--- src/rtl/pool_stream_max_if.sv ---
// pool_stream_max_if: control, pixel-in and pooled-out handshakes of the max-pooler
interface pool_stream_max_if #(
    parameter int DATA_W = 14
);
    logic              start;
    logic              full_width;
    logic              in_valid;
    logic              in_ready;
    logic [DATA_W-1:0] in_data;
    logic              out_valid;
    logic              out_ready;
    logic [DATA_W-1:0] out_data;
    logic              busy;
    logic              frame_done;

    modport master (
        output start, full_width, in_valid, in_data, out_ready,
        input  in_ready, out_valid, out_data, busy, frame_done
    );

    modport slave (
        input  start, full_width, in_valid, in_data, out_ready,
        output in_ready, out_valid, out_data, busy, frame_done
    );
endinterface

--- src/rtl/pool_stream_max.sv ---
// pool_stream_max: streaming POOL_K x POOL_K max-pooler with full-width or per-lane packed compare
module pool_stream_max #(
    parameter int DATA_W = 14,
    parameter int LANES  = 2,
    parameter int IMG_W  = 8,
    parameter int IMG_H  = 8,
    parameter int POOL_K = 2
) (
    input logic              clk,
    input logic              a_reset,
    pool_stream_max_if.slave bus
);
    localparam int LW = DATA_W / LANES;
    localparam int NJ = IMG_W / POOL_K;
    localparam int NR = IMG_H / POOL_K;
    localparam int KW = $clog2(POOL_K);
    localparam int JW = NJ > 1 ? $clog2(NJ) : 1;
    localparam int RW = NR > 1 ? $clog2(NR) : 1;
    localparam logic [KW-1:0] K_LAST = KW'(POOL_K - 1);
    localparam logic [JW-1:0] J_LAST = JW'(NJ - 1);
    localparam logic [RW-1:0] R_LAST = RW'(NR - 1);

    typedef enum logic [1:0] {IDLE, RUN, DRAIN} state_t;

    state_t            r_state, w_next;
    logic              r_mode;
    logic [KW-1:0]     r_kc;
    logic [KW-1:0]     r_wr;
    logic [JW-1:0]     r_j;
    logic [RW-1:0]     r_row;
    logic [DATA_W-1:0] r_pbuf [NJ];
    logic [DATA_W-1:0] r_out_data;
    logic              r_out_valid;
    logic              r_frame_done;
    logic              w_acc;
    logic              w_out_hs;
    logic              w_first;
    logic              w_win_last;
    logic              w_frame_last;
    logic              w_start;
    logic [DATA_W-1:0] w_max;

    // Lanes are compared independently in packed mode so no carry/borrow crosses a lane boundary.
    function automatic logic [DATA_W-1:0] f_max(input logic [DATA_W-1:0] a, input logic [DATA_W-1:0] b,
                                                input logic full);
        logic [DATA_W-1:0] m;
        m = (a > b) ? a : b;
        if (!full)
            for (int i = 0; i < LANES; i++)
                m[i*LW +: LW] = (a[i*LW +: LW] > b[i*LW +: LW]) ? a[i*LW +: LW] : b[i*LW +: LW];
        return m;
    endfunction

    assign bus.in_ready   = (r_state == RUN) & (~r_out_valid | bus.out_ready);
    assign bus.out_valid  = r_out_valid;
    assign bus.out_data   = r_out_data;
    assign bus.busy       = (r_state != IDLE);
    assign bus.frame_done = r_frame_done;

    assign w_acc        = bus.in_valid & bus.in_ready;
    assign w_out_hs     = r_out_valid & bus.out_ready;
    assign w_start      = (r_state == IDLE) & bus.start;
    assign w_first      = (r_kc == '0) & (r_wr == '0);
    assign w_win_last   = (r_kc == K_LAST) & (r_wr == K_LAST);
    assign w_frame_last = w_win_last & (r_j == J_LAST) & (r_row == R_LAST);
    assign w_max        = f_max(r_pbuf[r_j], bus.in_data, r_mode);

    // Next state: DRAIN waits for the final pooled word to be taken before going idle.
    always_comb begin
        w_next = r_state;
        case (r_state)
            IDLE:    w_next = bus.start ? RUN : IDLE;
            RUN:     w_next = (w_acc & w_frame_last) ? DRAIN : RUN;
            DRAIN:   w_next = w_out_hs ? IDLE : DRAIN;
            default: w_next = IDLE;
        endcase
    end

    // State register, compare mode latched only when a frame starts, end-of-frame pulse.
    always_ff @(posedge clk or posedge a_reset) begin
        if (a_reset) begin
            r_state      <= IDLE;
            r_mode       <= 1'b0;
            r_frame_done <= 1'b0;
        end else begin
            r_state      <= w_next;
            r_frame_done <= (r_state == DRAIN) & w_out_hs;
            if (w_start)
                r_mode <= bus.full_width;
        end
    end

    // Position counters: column-in-window, window column, row-in-window, window row.
    always_ff @(posedge clk or posedge a_reset) begin
        if (a_reset) begin
            r_kc  <= '0;
            r_j   <= '0;
            r_wr  <= '0;
            r_row <= '0;
        end else if (w_start) begin
            r_kc  <= '0;
            r_j   <= '0;
            r_wr  <= '0;
            r_row <= '0;
        end else if (w_acc) begin
            r_kc <= (r_kc == K_LAST) ? '0 : r_kc + KW'(1);
            if (r_kc == K_LAST) begin
                r_j <= (r_j == J_LAST) ? '0 : r_j + JW'(1);
                if (r_j == J_LAST) begin
                    r_wr <= (r_wr == K_LAST) ? '0 : r_wr + KW'(1);
                    if (r_wr == K_LAST)
                        r_row <= (r_row == R_LAST) ? '0 : r_row + RW'(1);
                end
            end
        end
    end

    // Running window maxima; the first pixel of a window overwrites, so old frames never leak in.
    always_ff @(posedge clk or posedge a_reset) begin
        if (a_reset) begin
            for (int i = 0; i < NJ; i++)
                r_pbuf[i] <= '0;
        end else if (w_acc) begin
            r_pbuf[r_j] <= w_first ? bus.in_data : w_max;
        end
    end

    // Output register: a new result may replace the word being handed off in the same cycle.
    always_ff @(posedge clk or posedge a_reset) begin
        if (a_reset) begin
            r_out_data  <= '0;
            r_out_valid <= 1'b0;
        end else if (w_acc & w_win_last) begin
            r_out_data  <= w_max;
            r_out_valid <= 1'b1;
        end else if (w_out_hs) begin
            r_out_valid <= 1'b0;
        end
    end
endmodule

--- src/flat_wrapper.sv ---
// flat-port wrapper written by rule: the top's interface ports become plain ports
module pool_stream_max_flat 
#(
    parameter int DATA_W = 14,
    parameter int LANES  = 2,
    parameter int IMG_W  = 8,
    parameter int IMG_H  = 8,
    parameter int POOL_K = 2
)
  (clk, a_reset, bus_start, bus_full_width, bus_in_valid, bus_in_data, bus_out_ready, bus_in_ready, bus_out_valid, bus_out_data, bus_busy, bus_frame_done);
  pool_stream_max_if #(.DATA_W(DATA_W)) bus_i ();
  input logic clk;
  input logic a_reset;
  input wire logic [$bits(bus_i.start)-1:0] bus_start;
  input wire logic [$bits(bus_i.full_width)-1:0] bus_full_width;
  input wire logic [$bits(bus_i.in_valid)-1:0] bus_in_valid;
  input wire logic [$bits(bus_i.in_data)-1:0] bus_in_data;
  input wire logic [$bits(bus_i.out_ready)-1:0] bus_out_ready;
  output wire logic [$bits(bus_i.in_ready)-1:0] bus_in_ready;
  output wire logic [$bits(bus_i.out_valid)-1:0] bus_out_valid;
  output wire logic [$bits(bus_i.out_data)-1:0] bus_out_data;
  output wire logic [$bits(bus_i.busy)-1:0] bus_busy;
  output wire logic [$bits(bus_i.frame_done)-1:0] bus_frame_done;
  assign bus_i.start = bus_start;
  assign bus_i.full_width = bus_full_width;
  assign bus_i.in_valid = bus_in_valid;
  assign bus_i.in_data = bus_in_data;
  assign bus_i.out_ready = bus_out_ready;
  assign bus_in_ready = bus_i.in_ready;
  assign bus_out_valid = bus_i.out_valid;
  assign bus_out_data = bus_i.out_data;
  assign bus_busy = bus_i.busy;
  assign bus_frame_done = bus_i.frame_done;
  pool_stream_max #(.DATA_W(DATA_W), .LANES(LANES), .IMG_W(IMG_W), .IMG_H(IMG_H), .POOL_K(POOL_K)) u_core (.clk(clk), .a_reset(a_reset), .bus(bus_i));
endmodule
--- config.mk ---
export PLATFORM = asap7
export DESIGN_NAME = pool_stream_max_flat
export DESIGN_NICKNAME = d
export VERILOG_FILES = /design/src/rtl/pool_stream_max_if.sv /design/src/rtl/pool_stream_max.sv /design/src/flat_wrapper.sv
export SDC_FILE = /design/constraint.sdc
export NUM_CORES = 1
export LEC_CHECK = 0
export BUFFER_PORTS_ARGS = -buffer_cell BUFx2_ASAP7_75t_R
export CORE_MARGIN = 1.5
export CORE_UTILIZATION = 35
export CORNER = BC
export CTS_CLUSTER_DIAMETER = 30
export CTS_CLUSTER_SIZE = 8
export DETAILED_ROUTE_END_ITERATION = 10
export GPL_ROUTABILITY_DRIVEN = 0
export GPL_TIMING_DRIVEN = 0
export PLACE_DENSITY = 0.57
export REMOVE_ABC_BUFFERS = 1
export SYNTH_ARGS = -nofsm -noshare
export SYNTH_HDL_FRONTEND = slang
export SYNTH_SLANG_ARGS = --single-unit
--- constraint.sdc ---
# times in ps, capacitances in fF
create_clock -name clk -period 670 [get_ports clk]
set_clock_uncertainty 15 [all_clocks]
set_input_delay 33.5 -clock clk [delete_from_list [all_inputs] [get_ports clk]]
set_output_delay 33.5 -clock clk [all_outputs]
set_load 2 [all_outputs]
Yosys cells after proc, flatten, opt, wreduce, memory -nomap -nowiden
Cells that the tools add are included.
{"block": "totals", "register_bits": 81, "word_cells": 88}
{"block": "classes", "n_addsub": 4, "order_cmp": 5, "n_eq_ne": 4, "n_mux": 35, "n_bitwise": 16, "reduce_logical": 11}
{"cell": "14-bit two-way mux", "count": 6}
{"cell": "56-bit bitwise mux", "count": 1}
{"cell": "14-bit binary-select mux with 2-bit select", "count": 1}
{"cell": "14-bit demux with 2-bit select", "count": 1}
{"cell": "2-bit two-way mux", "count": 12}
{"cell": "14-bit > comparator", "count": 1}
{"cell": "7-bit > comparator", "count": 2}
{"cell": "7-bit two-way mux", "count": 2}
{"cell": "2-bit nonzero test", "count": 6}
{"cell": "1-bit bitwise AND", "count": 11}
{"cell": "1-bit two-way mux", "count": 11}
{"cell": "2-bit == test (second input constant)", "count": 3}
{"cell": "2-bit case mux with 3 select lines", "count": 1}
{"cell": "2-bit by 1-bit adder with 2-bit output (second input constant)", "count": 2}
{"cell": "4-bit AND reduction", "count": 1}
{"cell": "3-bit >= comparator (second input constant)", "count": 1}
{"cell": "3-bit by 1-bit less-than comparator with 1-bit output (second input constant)", "count": 1}
{"cell": "1-bit inverter", "count": 3}
{"cell": "2-bit inverter with 3-bit output", "count": 1}
{"cell": "3-bit AND reduction", "count": 1}
{"cell": "1-bit adder (second input constant)", "count": 2}
{"cell": "2-bit by 1-bit == test with 1-bit output (second input constant)", "count": 1}
{"cell": "2-bit logical NOT", "count": 1}
{"cell": "2-bit AND reduction", "count": 1}
{"cell": "2 further kinds", "count": 2}

Longest topological paths before layout
Gate-level depths: netlist (run 1).
{"block": "depth", "word_depth": 9, "ltp_mapped": 14, "mapped_depth_nobuf": 10}

Least setup slack after synthesis (run 1)
No wires, ideal clock.
{"block": "synth_path", "path_kind": "register to register", "startpoint": "reg u_core.r_j[0]", "endpoint": "reg u_core.r_pbuf[29] (netlist bit)", "setup_time_ps": 14.7, "arrival_time_ps": 295.6, "required_ps": 640.3, "slack_ps": 344.7, "path_stages_with_launch": 14, "n_path_buf": 3, "synth_period_minus_slack_ps": 325.3, "path_cell_list": "DFFASRHQNx1 INVx1 BUFx3 BUFx3 AOI211x1 NOR2x1 AND2x2 OA211x2 OA31x2 OA211x2 NOR2x2 BUFx3 AO21x2 AO31x2"}
{"block": "synth_via", "elab_chain_cells": 9, "word_cells_on_any_way": 16, "cone_classes": "order compare: 4; mux: 10; bitwise: 1; reduce/logical: 1"}
{"element": "start: declaration", "line": "pool_stream_max.sv:29", "rtl": "logic [JW-1:0] r_j;"}
{"element": "start signal: assignment", "line": "pool_stream_max.sv:108", "rtl": "r_j <= (r_j == J_LAST) ? '0 : r_j + JW'(1);"}
{"element": "2-bit inverter with 3-bit output *", "line": "pool_stream_max.sv:66, pool_stream_max.sv:124"}
{"element": "14-bit binary-select mux with 2-bit select", "line": "pool_stream_max.sv:66", "rtl": "assign w_max = f_max(r_pbuf[r_j], bus.in_data, r_mode);"}
{"element": "14-bit two-way mux (not written as such) (2 in series)", "line": "pool_stream_max.sv:66"}
{"element": "14-bit > comparator / 7-bit > comparator (equally long branches)", "line": "pool_stream_max.sv:47, pool_stream_max.sv:50"}
{"element": "14-bit two-way mux / 7-bit two-way mux (equally long branches)", "line": "pool_stream_max.sv:47, pool_stream_max.sv:50"}
{"element": "14-bit two-way mux", "line": "pool_stream_max.sv:48", "rtl": "if (!full)"}
{"element": "14-bit two-way mux", "line": "pool_stream_max.sv:124", "rtl": "r_pbuf[r_j] <= w_first ? bus.in_data : w_max;"}
{"element": "56-bit bitwise mux *", "line": "pool_stream_max.sv:124"}
{"element": "end signal: indexed assignment", "line": "pool_stream_max.sv:124"}
{"element": "end: declaration", "line": "pool_stream_max.sv:31", "rtl": "logic [DATA_W-1:0] r_pbuf [NJ];"}
Every way passes the cells marked *; elsewhere a longest branch is shown, timed or not. The select of a mux whose other input is x is not followed.
A chain may end at the register's enable or synchronous reset.

Final worst setup path (run 1)
{"block": "layout_path", "startpoint": "reg u_core.r_j[0]", "endpoint": "reg u_core.r_pbuf[32] (netlist bit)"}
Same word-level chain as after synthesis.

==> results of run 1 <==
==> final timing paths <==
check,from,endpoint,slack [ps],cells past startpoint
max,u_core.r_j[0],u_core.r_pbuf[32],159,10
max in group asynchronous,a_reset,u_core.r_pbuf[52],575,5
min,a_reset,u_core.r_state[1],2,4
min reg2reg,u_core.bus.out_data[10],u_core.bus.out_data[10],25,1
max reg2reg,u_core.r_j[0],u_core.r_pbuf[32],159,10
min in group clk,bus_in_data[12],u_core.r_pbuf[54],3,4
==> kinds of logic after synthesis <==
family                   count (synthesis)
flip-flops                              81
buffers and inverters                   93
XOR/XNOR                                11
other                                    1
AND/OR/NAND/NOR                        189
adder cells (fa/ha/maj)                  7
AO/OA/AOI/OAI                          179
==> area by class of cell <==
cell class,instances,share of cell area
Multi-Input combinational cell,386,0.481
Sequential cell,81,0.343
Timing Repair Buffer,49,0.0518
Tie cell,81,0.0396
Tap cell,110,0.0358
Inverter,61,0.0301
Clock buffer,12,0.0156
Clock inverter,4,0.00342
==> layer usage <==
metal,GRT usage,wire length (um),share of wire
M2,0.160,769,0.44
M3,0.127,841,0.48
M4,0.0216,119,0.067
M5,0.0130,34,0.019
M6,0,0,0
M7,0,0,0
==> power by group <==
group	internal, mW	leakage [nW]	switching [mW]	total [mW]
Clock	0.0539	1.32	0.0659	0.120
Combinational	0.441	33.9	0.484	0.925
Sequential	0.308	9.49	0.0710	0.379
==> cell usage after synthesis <==
master | n | share of area
OAI21x1 | 13 | 0.019
AO32x2 | 1 | 0.0017
AOI221x1 | 1 | 0.0026
OA22x2 | 1 | 0.0018
NOR2x1 | 33 | 0.036
AND5x2 | 1 | 0.0037
OA21x2 | 30 | 0.039
NAND2x1 | 44 | 0.048
INVx1 | 60 | 0.033
AO31x2 | 24 | 0.070
AOI211x1 | 3 | 0.0066
MAJx2 | 7 | 0.012
OR4x2 | 6 | 0.0088
NOR2x2 | 1 | 0.0018
AO221x1 | 3 | 0.0055
NAND3x1 | 1 | 0.0020
AND2x2 | 37 | 0.041
AO21x1 | 42 | 0.046
OA211x2 | 31 | 0.045
BUFx3 | 6 | 0.0066
BUFx6f | 3 | 0.0055
BUFx4f | 3 | 0.0044
AO222x2 | 1 | 0.0022
INVx2 | 1 | 0.00073
OR3x1 | 23 | 0.025
OR4x1 | 6 | 0.0077
BUFx2 | 19 | 0.017
OR2x2 | 16 | 0.018
AO21x2 | 9 | 0.012
DFFASRHQNx1 | 81 | 0.39
TIEHIx1 | 1 | 0.00055
BUFx12f | 1 | 0.0033
AND3x1 | 12 | 0.013
AOI21x1 | 11 | 0.016
AO211x2 | 3 | 0.0088
AND4x1 | 7 | 0.0090
AOI22x1 | 1 | 0.0018
XNOR2x2 | 11 | 0.022
NAND2x2 | 2 | 0.0037
OA31x2 | 3 | 0.0083
AO22x1 | 2 | 0.0033
==> tightest hold or removal path: stages <==
cell,delay [ps]
BUFx2,10
BUFx2,12
BUFx2,13
INVx2,24
==> flip-flops by register name, summed over array words and instances (netlist names) <==
| name | cells |
|---|---|
| u_core.r_state | 2 |
| u_core.r_wr | 1 |
| u_core.r_j | 2 |
| u_core.bus.out_data | 14 |
| u_core.r_pbuf | 56 |
| u_core.r_row | 2 |
| u_core.bus.out_valid | 1 |
| u_core.r_kc | 1 |
| u_core.r_mode | 1 |
| u_core.bus.frame_done | 1 |
==> timing repair <==
item	4_1_cts	5_1_grt
setup buffers	0	0
hold buffers	5	2
endpoints found under the hold margin	19	3
==> qor.txt, run 1 <==
Setup violators final -> 0
GRT overflow -> 0
Register area -> 30.7 sq um
IO Count -> 38
Initial core utilization -> 0.357
Simple-Gate Fraction of Synth Area -> 0.218
Die W -> 18.1 um
Avg WL per Cell -> 2.25 um
Yosys warnings -> 1
Layout Cells excl Fill -> 784
Vias in the first global route -> 5085
VDD IR max -> 0.00315 V
Worst hold path class -> input pin to asynchronous set/reset pin
PostCTS Resize Cnt -> 0
Pwr per Cell Area -> 15900 mW/mm^2
CTS tree -> done
Row count -> 55
Dpl cells -> 761
Detailed Place HPWL -> 1.22 mm
Xor/xnor share of the synthesized area -> 0.0222
DR vias -> 5574
Gr usage total -> 0.0659
I/O Buffers -> 37
Fillers -> 1100
Num CTS Buffers -> 9
Crit path launch type -> flop
CP top delay family -> compound AO/OA/AOI/OAI gates
Fin crit share -> 0.763
Depth of the CTS H-tree -> 3
Nets -> 689
Crit path kind -> flop to flop
PnR worst setup slack -> 159 ps
Slowest CP cell -> DFFASRHQNx1
Synth cell types -> 41
Yosys reg bits -> 81
Util after Layout -> 0.402
DP Worst Slack -> 172 ps
Root buf cell -> BUFx4
RSZ-0062 raised after global routing -> false
Bufs and invs on worst path -> 1
P_leak -> 44.7 nW
Core Box Area -> 223 sq um
Drc violations -> 0
Crit-path cells -> INVx1 -> OA211x2 -> AO21x2 -> XNOR2x2 -> AND5x2 -> OAI21x1 -> AO32x2 -> NOR2x2 -> AO21x2 -> AO31x2
CP arrival -> 531 ps
Final WL -> 1.76 mm
Delay of the slowest critical-path stage -> 104 ps
Num Clock Sinks -> 81
Placed Area -> 87.4 sq um
Setup crit end kind -> flop
Max-slew headroom -> 0.345
Final slew viol count -> 0
Most frequent cells in the layout -> 81 x DFFASRHQNx1, 81 x TIEHIx1, 59 x INVx1
MaxCap Viol Count -> 0
Die ar. -> 326 sq um
Worst Path Required -> 690 ps
Syn Inst Count -> 561
Actual slew at the worst max-slew pin -> 210 ps
Clk Latency, worst-skew pair -> 50 ps
Drt initial violations -> 97
Largest family of logic cells by synthesized area -> compound AO/OA/AOI/OAI gates
Setup TNS -> 0 ps
Register area share after synthesis -> 0.386
Adder-cell share of the synthesized area -> 0.0116
Synthesized area per cell -> 0.142 sq um
Share of post-route cells with drive strength above 1 -> 0.372
CP max FO -> 25
Mapped Area -> 79.5 sq um
Drt pass-1 iters -> 3
CTS max path bufs -> 2
Run status -> complete, no violations
Area growth from synthesis to layout -> 12.7%
Complex-gate fraction of the synthesized area -> 0.290
Largest net degree at the start of global routing -> 34
Die Ht -> 18.1 um
Clock Pin Slew Worst Setup and Hold Paths -> 21 ps
Vias/cell -> 7.11
Final hold slack -> 2.45 ps
Fin. Hold Viols -> 0
Most used cell, CP -> AO21x2
Final Instance Area -> 89.6 sq um
Min Tclk post-route -> 511 ps
Tot Pwr -> 1.42 mW
Routed Antenna Nets -> 0
Antenna cells -> 0
Multi-input logic area -> 43.1 sq um
Achievable Freq -> 1960 MHz
First-pass GRT wire length -> 2.73 mm
Note: power is estimated with default switching activity, not from simulation.
==> inputs of run 2 (changes only) <==
==> constraint.sdc (replaced) <==
# times in ps, capacitances in fF
create_clock -name clk -period 490 [get_ports clk]
set_clock_uncertainty 15 [all_clocks]
set_input_delay 24.5 -clock clk [delete_from_list [all_inputs] [get_ports clk]]
set_output_delay 24.5 -clock clk [all_outputs]
set_load 2 [all_outputs]
==> run 2 against run 1 <==
Against the previous run: fmax increased by 8.5%; worst hold slack improved by 0.58 ps; combinational power increased by 37%; non-clock buffer count increased by 17; largest cell class unchanged.
==> qor.txt, run 2 (synthesis results as in run 1) <==
Min Tclk post-route -> 471 ps
Final hold slack -> 3.03 ps
Fillers -> 1103
Setup crit end kind -> flop
DP Worst Slack -> -7.77 ps
Setup Buffers After CTS -> 0
Multi-input logic area -> 43.1 sq um
Layout Cells excl Fill -> 801
Gr usage total -> 0.0662
Setup TNS -> 0 ps
Crit path launch type -> flop
Slowest CP cell -> DFFASRHQNx1
Routed Antenna Nets -> 0
Fin. Hold Viols -> 0
Crit-path cells -> INVx2 -> OA211x2 -> AO21x2 -> XNOR2x2 -> AND5x2 -> OAI21x1 -> AO32x2 -> NOR2x2 -> AO21x2 -> AO31x2
VDD IR max -> 0.00431 V
Crit path kind -> flop to flop
PnR worst setup slack -> 19.0 ps
Vias in the first global route -> 5189
DR vias -> 5667
MaxCap Viol Count -> 0
First-pass GRT wire length -> 2.74 mm
Setup violators final -> 0
Final slew viol count -> 0
Die Ht -> 18.1 um
Dpl cells -> 761
Area growth from synthesis to layout -> 14.3%
Most frequent cells in the layout -> 81 x DFFASRHQNx1, 81 x TIEHIx1, 62 x BUFx2
Achievable Freq -> 2120 MHz
GRT overflow -> 0
Most used cell, CP -> AO21x2
Run status -> complete, no violations
Fin crit share -> 0.961
Nets -> 706
Drt initial violations -> 102
Delay of the slowest critical-path stage -> 105 ps
Core Box Area -> 223 sq um
Num Clock Sinks -> 81
Util after Layout -> 0.407
IO Count -> 38
Pwr per Cell Area -> 21500 mW/mm^2
RSZ-0062 raised after global routing -> false
Initial core utilization -> 0.357
CP max FO -> 25
Root buf cell -> BUFx4
I/O Buffers -> 37
Antenna cells -> 0
Bufs and invs on worst path -> 1
Register area -> 30.7 sq um
Actual slew at the worst max-slew pin -> 213 ps
Clk Latency, worst-skew pair -> 49 ps
Worst hold path class -> input pin to flop
Final WL -> 1.78 mm
Die W -> 18.1 um
Number of flip-flops in the largest register -> 56
Clock Pin Slew Worst Setup and Hold Paths -> 20 ps
CP top delay family -> compound AO/OA/AOI/OAI gates
Drt pass-1 iters -> 3
Detailed Place HPWL -> 1.22 mm
CP arrival -> 491 ps
Vias/cell -> 7.07
P_leak -> 45.5 nW
Avg WL per Cell -> 2.22 um
Largest net degree at the start of global routing -> 34
CTS tree -> done
Depth of the CTS H-tree -> 3
Max-slew headroom -> 0.336
Share of post-route cells with drive strength above 1 -> 0.389
Most flops, register -> u_core.r_pbuf
Worst Path Required -> 510 ps
Die ar. -> 326 sq um
Row count -> 55
Num CTS Buffers -> 9
CTS max path bufs -> 2
Drc violations -> 0
## run 2: cell types whose count changed in the layout (fill, tap and decap cells not counted)
| cell | before | now |
|---|---|---|
| BUFx2 | 45 | 62 |
| INVx1 | 59 | 58 |
| INVx2 | 2 | 3 |
## run 2: path summary, 6_finish.rpt
kind,endpoint,start,slack [ps],depth (start not counted)
worst max-delay path,u_core.r_pbuf[32],u_core.r_j[0],19,10
worst min-delay path,u_core.r_pbuf[50],bus_in_data[8],3,3
worst max register to register,u_core.r_pbuf[32],u_core.r_j[0],19,10
worst min register to register,u_core.bus.out_data[10],u_core.bus.out_data[10],25,1
max in group asynchronous,u_core.r_pbuf[30],a_reset,416,6
min in group asynchronous,u_core.r_row[1],a_reset,12,6
## run 2: power breakdown
part | switching [mW] | internal, mW
clock | 0.0899 | 0.0737
sequential | 0.0976 | 0.421
combinational | 0.662 | 0.604
## run 2: layout make-up
cell class / instances / share of cell area
Clock buffer: 12 / 0.0154
Tie cell: 81 / 0.0390
Inverter: 61 / 0.0299
Timing Repair Buffer: 66 / 0.0647
Tap cell: 110 / 0.0353
Multi-Input combinational cell: 386 / 0.474
Sequential cell: 81 / 0.338
Clock inverter: 4 / 0.00337
## run 2: worst register-to-register path, stage by stage, from the launching register on
cell         delay [ps]
DFFASRHQNx1         105
INVx2                65
OA211x2              58
AO21x2               27
XNOR2x2              29
AND5x2               28
OAI21x1               9
AO32x2               44
NOR2x2               27
AO21x2               31
AO31x2               19
## run 2: timing repair
action | in CTS | in global routing
gates resized for setup | 1 | 0
hold buffers | 22 | 2
endpoints found under the setup margin | 31 | 0
hold endpoints to repair | 71 | 3
## run 2: through the flow
| stage | total power [mW] | area, sq um |
|---|---|---|
| 6_report | 1.95 | 90.8 |
| 5_1_grt | 2.02 | 90.8 |
| 4_1_cts | 1.95 | 90.7 |
| 3_5_place_dp | 1.78 | 87.4 |
| 3_3_place_gp | 1.77 | 85.9 |
| 2_1_floorplan | 1.61 | 80.0 |
## run 2: per-layer routing
metal / routed length [um] / share of wire / GRT usage
M6: 0 / 0 / 0
M2: 769 / 0.43 / 0.161
M3: 860 / 0.48 / 0.129
M4: 116 / 0.065 / 0.0205
M7: 0 / 0 / 0
M5: 30 / 0.017 / 0.0127
==> inputs of run 3 (changes only) <==
--- a/config.mk
+++ b/config.mk
@@ -7,14 +7,13 @@
 export LEC_CHECK = 0
 export BUFFER_PORTS_ARGS = -buffer_cell BUFx2_ASAP7_75t_R
 export CORE_MARGIN = 1.5
-export CORE_UTILIZATION = 35
+export CORE_UTILIZATION = 62
 export CORNER = BC
 export CTS_CLUSTER_DIAMETER = 30
 export CTS_CLUSTER_SIZE = 8
 export DETAILED_ROUTE_END_ITERATION = 10
-export GPL_ROUTABILITY_DRIVEN = 0
 export GPL_TIMING_DRIVEN = 0
-export PLACE_DENSITY = 0.57
+export PLACE_DENSITY = 0.87
 export REMOVE_ABC_BUFFERS = 1
 export SYNTH_ARGS = -nofsm -noshare
 export SYNTH_HDL_FRONTEND = slang
==> run 3 against run 2 <==
Against the previous run: combinational power hardly changed; fmax is 1.0% higher; via count is 1.4% higher; worst hold slack worse by 3.0 ps; total power is 0.45% lower; non-clock buffer count is 6 lower; global-route usage is 3.1 points higher; register-to-register slack better by 5 ps; final area is 1.8% lower; final cell count is 4.4% lower; clock power hardly changed; routed wire length is 7.7% lower; critical endpoint unchanged; largest power group unchanged.
==> qor.txt, run 3 (synthesis results as in run 1) <==
Run status -> complete, no violations
Dpl cells -> 732
Start point of the critical path -> u_core.r_j[0]
Clock Pin Slew Worst Setup and Hold Paths -> 19 ps
Drt initial violations -> 127
CP arrival -> 486 ps
CP top delay family -> compound AO/OA/AOI/OAI gates
MaxCap Viol Count -> 0
Slowest CP cell -> DFFASRHQNx1
Core Box Area -> 125 sq um
IO Count -> 38
Layout Cells excl Fill -> 766
Delay of the slowest critical-path stage -> 103 ps
Most used cell, CP -> AO21x2
Die W -> 14.3 um
Worst hold path class -> input pin to asynchronous set/reset pin
Depth of the CTS H-tree -> 3
P_leak -> 44.8 nW
Max-slew headroom -> 0.364
Setup Buffers After CTS -> 0
Min Tclk post-route -> 466 ps
Achievable Freq -> 2150 MHz
I/O Buffers -> 37
CTS max path bufs -> 2
Setup violators final -> 0
Gpl congestion -> 0.544
Nets -> 700
Final slew viol count -> 0
Crit path launch type -> flop
Die ar. -> 205 sq um
Wl on M2 -> 549 um
Most flops, register -> u_core.r_pbuf
Worst Path Required -> 510 ps
Area growth from synthesis to layout -> 12.2%
WL M4 -> 221 um
Crit-path cells -> INVx2 -> OA211x2 -> AO21x2 -> XNOR2x2 -> AND5x2 -> OAI21x1 -> AO32x2 -> NOR2x2 -> AO21x2 -> AO31x2
RSZ-0062 raised after global routing -> false
Number of flip-flops in the largest register -> 56
Largest net degree at the start of global routing -> 42
RR Startpoint -> u_core.r_j[0]
Pwr per Cell Area -> 21800 mW/mm^2
Initial core utilization -> 0.636
Final WL -> 1.64 mm
Crit path kind -> flop to flop
Vias/cell -> 7.50
Bufs and invs on worst path -> 1
Gr usage total -> 0.0971
CTS tree -> done
Fin crit share -> 0.951
VDD IR max -> 0.0117 V
Num CTS Buffers -> 9
Share of post-route cells with drive strength above 1 -> 0.383
Vias in the first global route -> 5198
Actual slew at the worst max-slew pin -> 203 ps
Avg WL per Cell -> 2.14 um
First-pass GRT wire length -> 2.62 mm
Routed Antenna Nets -> 0
M3 WL -> 814 um
Clk Latency, worst-skew pair -> 49 ps
Root buf cell -> BUFx4
Drc violations -> 0
Antenna cells -> 0
Drt pass-1 iters -> 6
Fin. Hold Viols -> 0
Die Ht -> 14.3 um
DR vias -> 5745
Most frequent cells in the layout -> 81 x DFFASRHQNx1, 81 x TIEHIx1, 58 x INVx1
Setup TNS -> 0 ps
CP max FO -> 25
Setup crit end kind -> flop
GRT overflow -> 0
Row count -> 41
Detailed Place HPWL -> 1.12 mm
Num Clock Sinks -> 81
[run 3: changes by cell type in the layout (fill, tap and decap cells not counted)]
cell     delta
BUFx16f     -1
BUFx2       -5
INVx4       -1
BUFx12      -1
BUFx8       +2
BUFx12f     -1
INVx3       -1
BUFx6f      +1
[run 3: timing repair]
item / CTS / global route
hold endpoints to repair: 92 / 0
setup endpoints to repair: 0 / 34
gates resized for setup: 0 / 1
hold buffers: 19 / 0
[run 3: report_power, final]
group	switching (mW)	leakage (nW)	total, mW	internal, mW
Combinational	0.659	34.0	1.26	0.599
Sequential	0.0995	9.49	0.521	0.422
Clock	0.0846	1.28	0.161	0.0759
[run 3: layout make-up]
| class | instances | area [sq um] |
|---|---|---|
| Clock inverter | 2 | 0.146 |
| Inverter | 61 | 2.71 |
| Fill cell | 605 | 35.8 |
| Tap cell | 82 | 2.39 |
| Clock buffer | 13 | 1.52 |
| Timing Repair Buffer | 60 | 5.07 |
| Multi-Input combinational cell | 386 | 43.1 |
| Tie cell | 81 | 3.54 |
| Sequential cell | 81 | 30.7 |
[run 3: stage by stage]
| stage | area [sq um] | power, mW | hold WS, ps | setup slack (ps) | utilization |
|---|---|---|---|---|---|
| after global placement | 85.1 | 1.75 | 24.1 | -47.6 | 0.681 |
| after CTS | 89.2 | 1.93 | 0.489 | 4.22 | 0.714 |
| after detailed placement | 86.1 | 1.77 | 24.9 | 6.52 | 0.689 |
| after floorplan | 80.0 | 1.61 | 9.87 | 17.5 | - |
| after global routing | 89.2 | 2.00 | 0.706 | 23.1 | 0.714 |
| final | 89.2 | 1.94 | 0.0155 | 23.9 | 0.714 |
[run 3: routing by layer]
layer,global-route usage,vias to the layer above,part of all wire
M7,0,-,0
M6,0,0,0.0018
M5,0.0293,2,0.029
M4,0.0202,46,0.13
M3,0.195,462,0.50
M2,0.230,3143,0.33
M1,-,2092,-
[run 3: final timing paths]
check | endpoint | slack, ps | depth (start not counted)
worst max-delay path | u_core.r_pbuf[32] | 24 | 10
worst min-delay path | u_core.bus.out_data[0] | 0.02 | 3
worst max register to register | u_core.r_pbuf[32] | 24 | 10
worst min register to register | u_core.bus.out_data[10] | 25 | 1
max in group asynchronous | u_core.r_pbuf[19] | 373 | 4
min in group clk | u_core.r_kc | 2 | 4
[run 3: tightest hold or removal path: stages]
cell and delay, ps:
BUFx2 10, BUFx2 13, INVx2 46
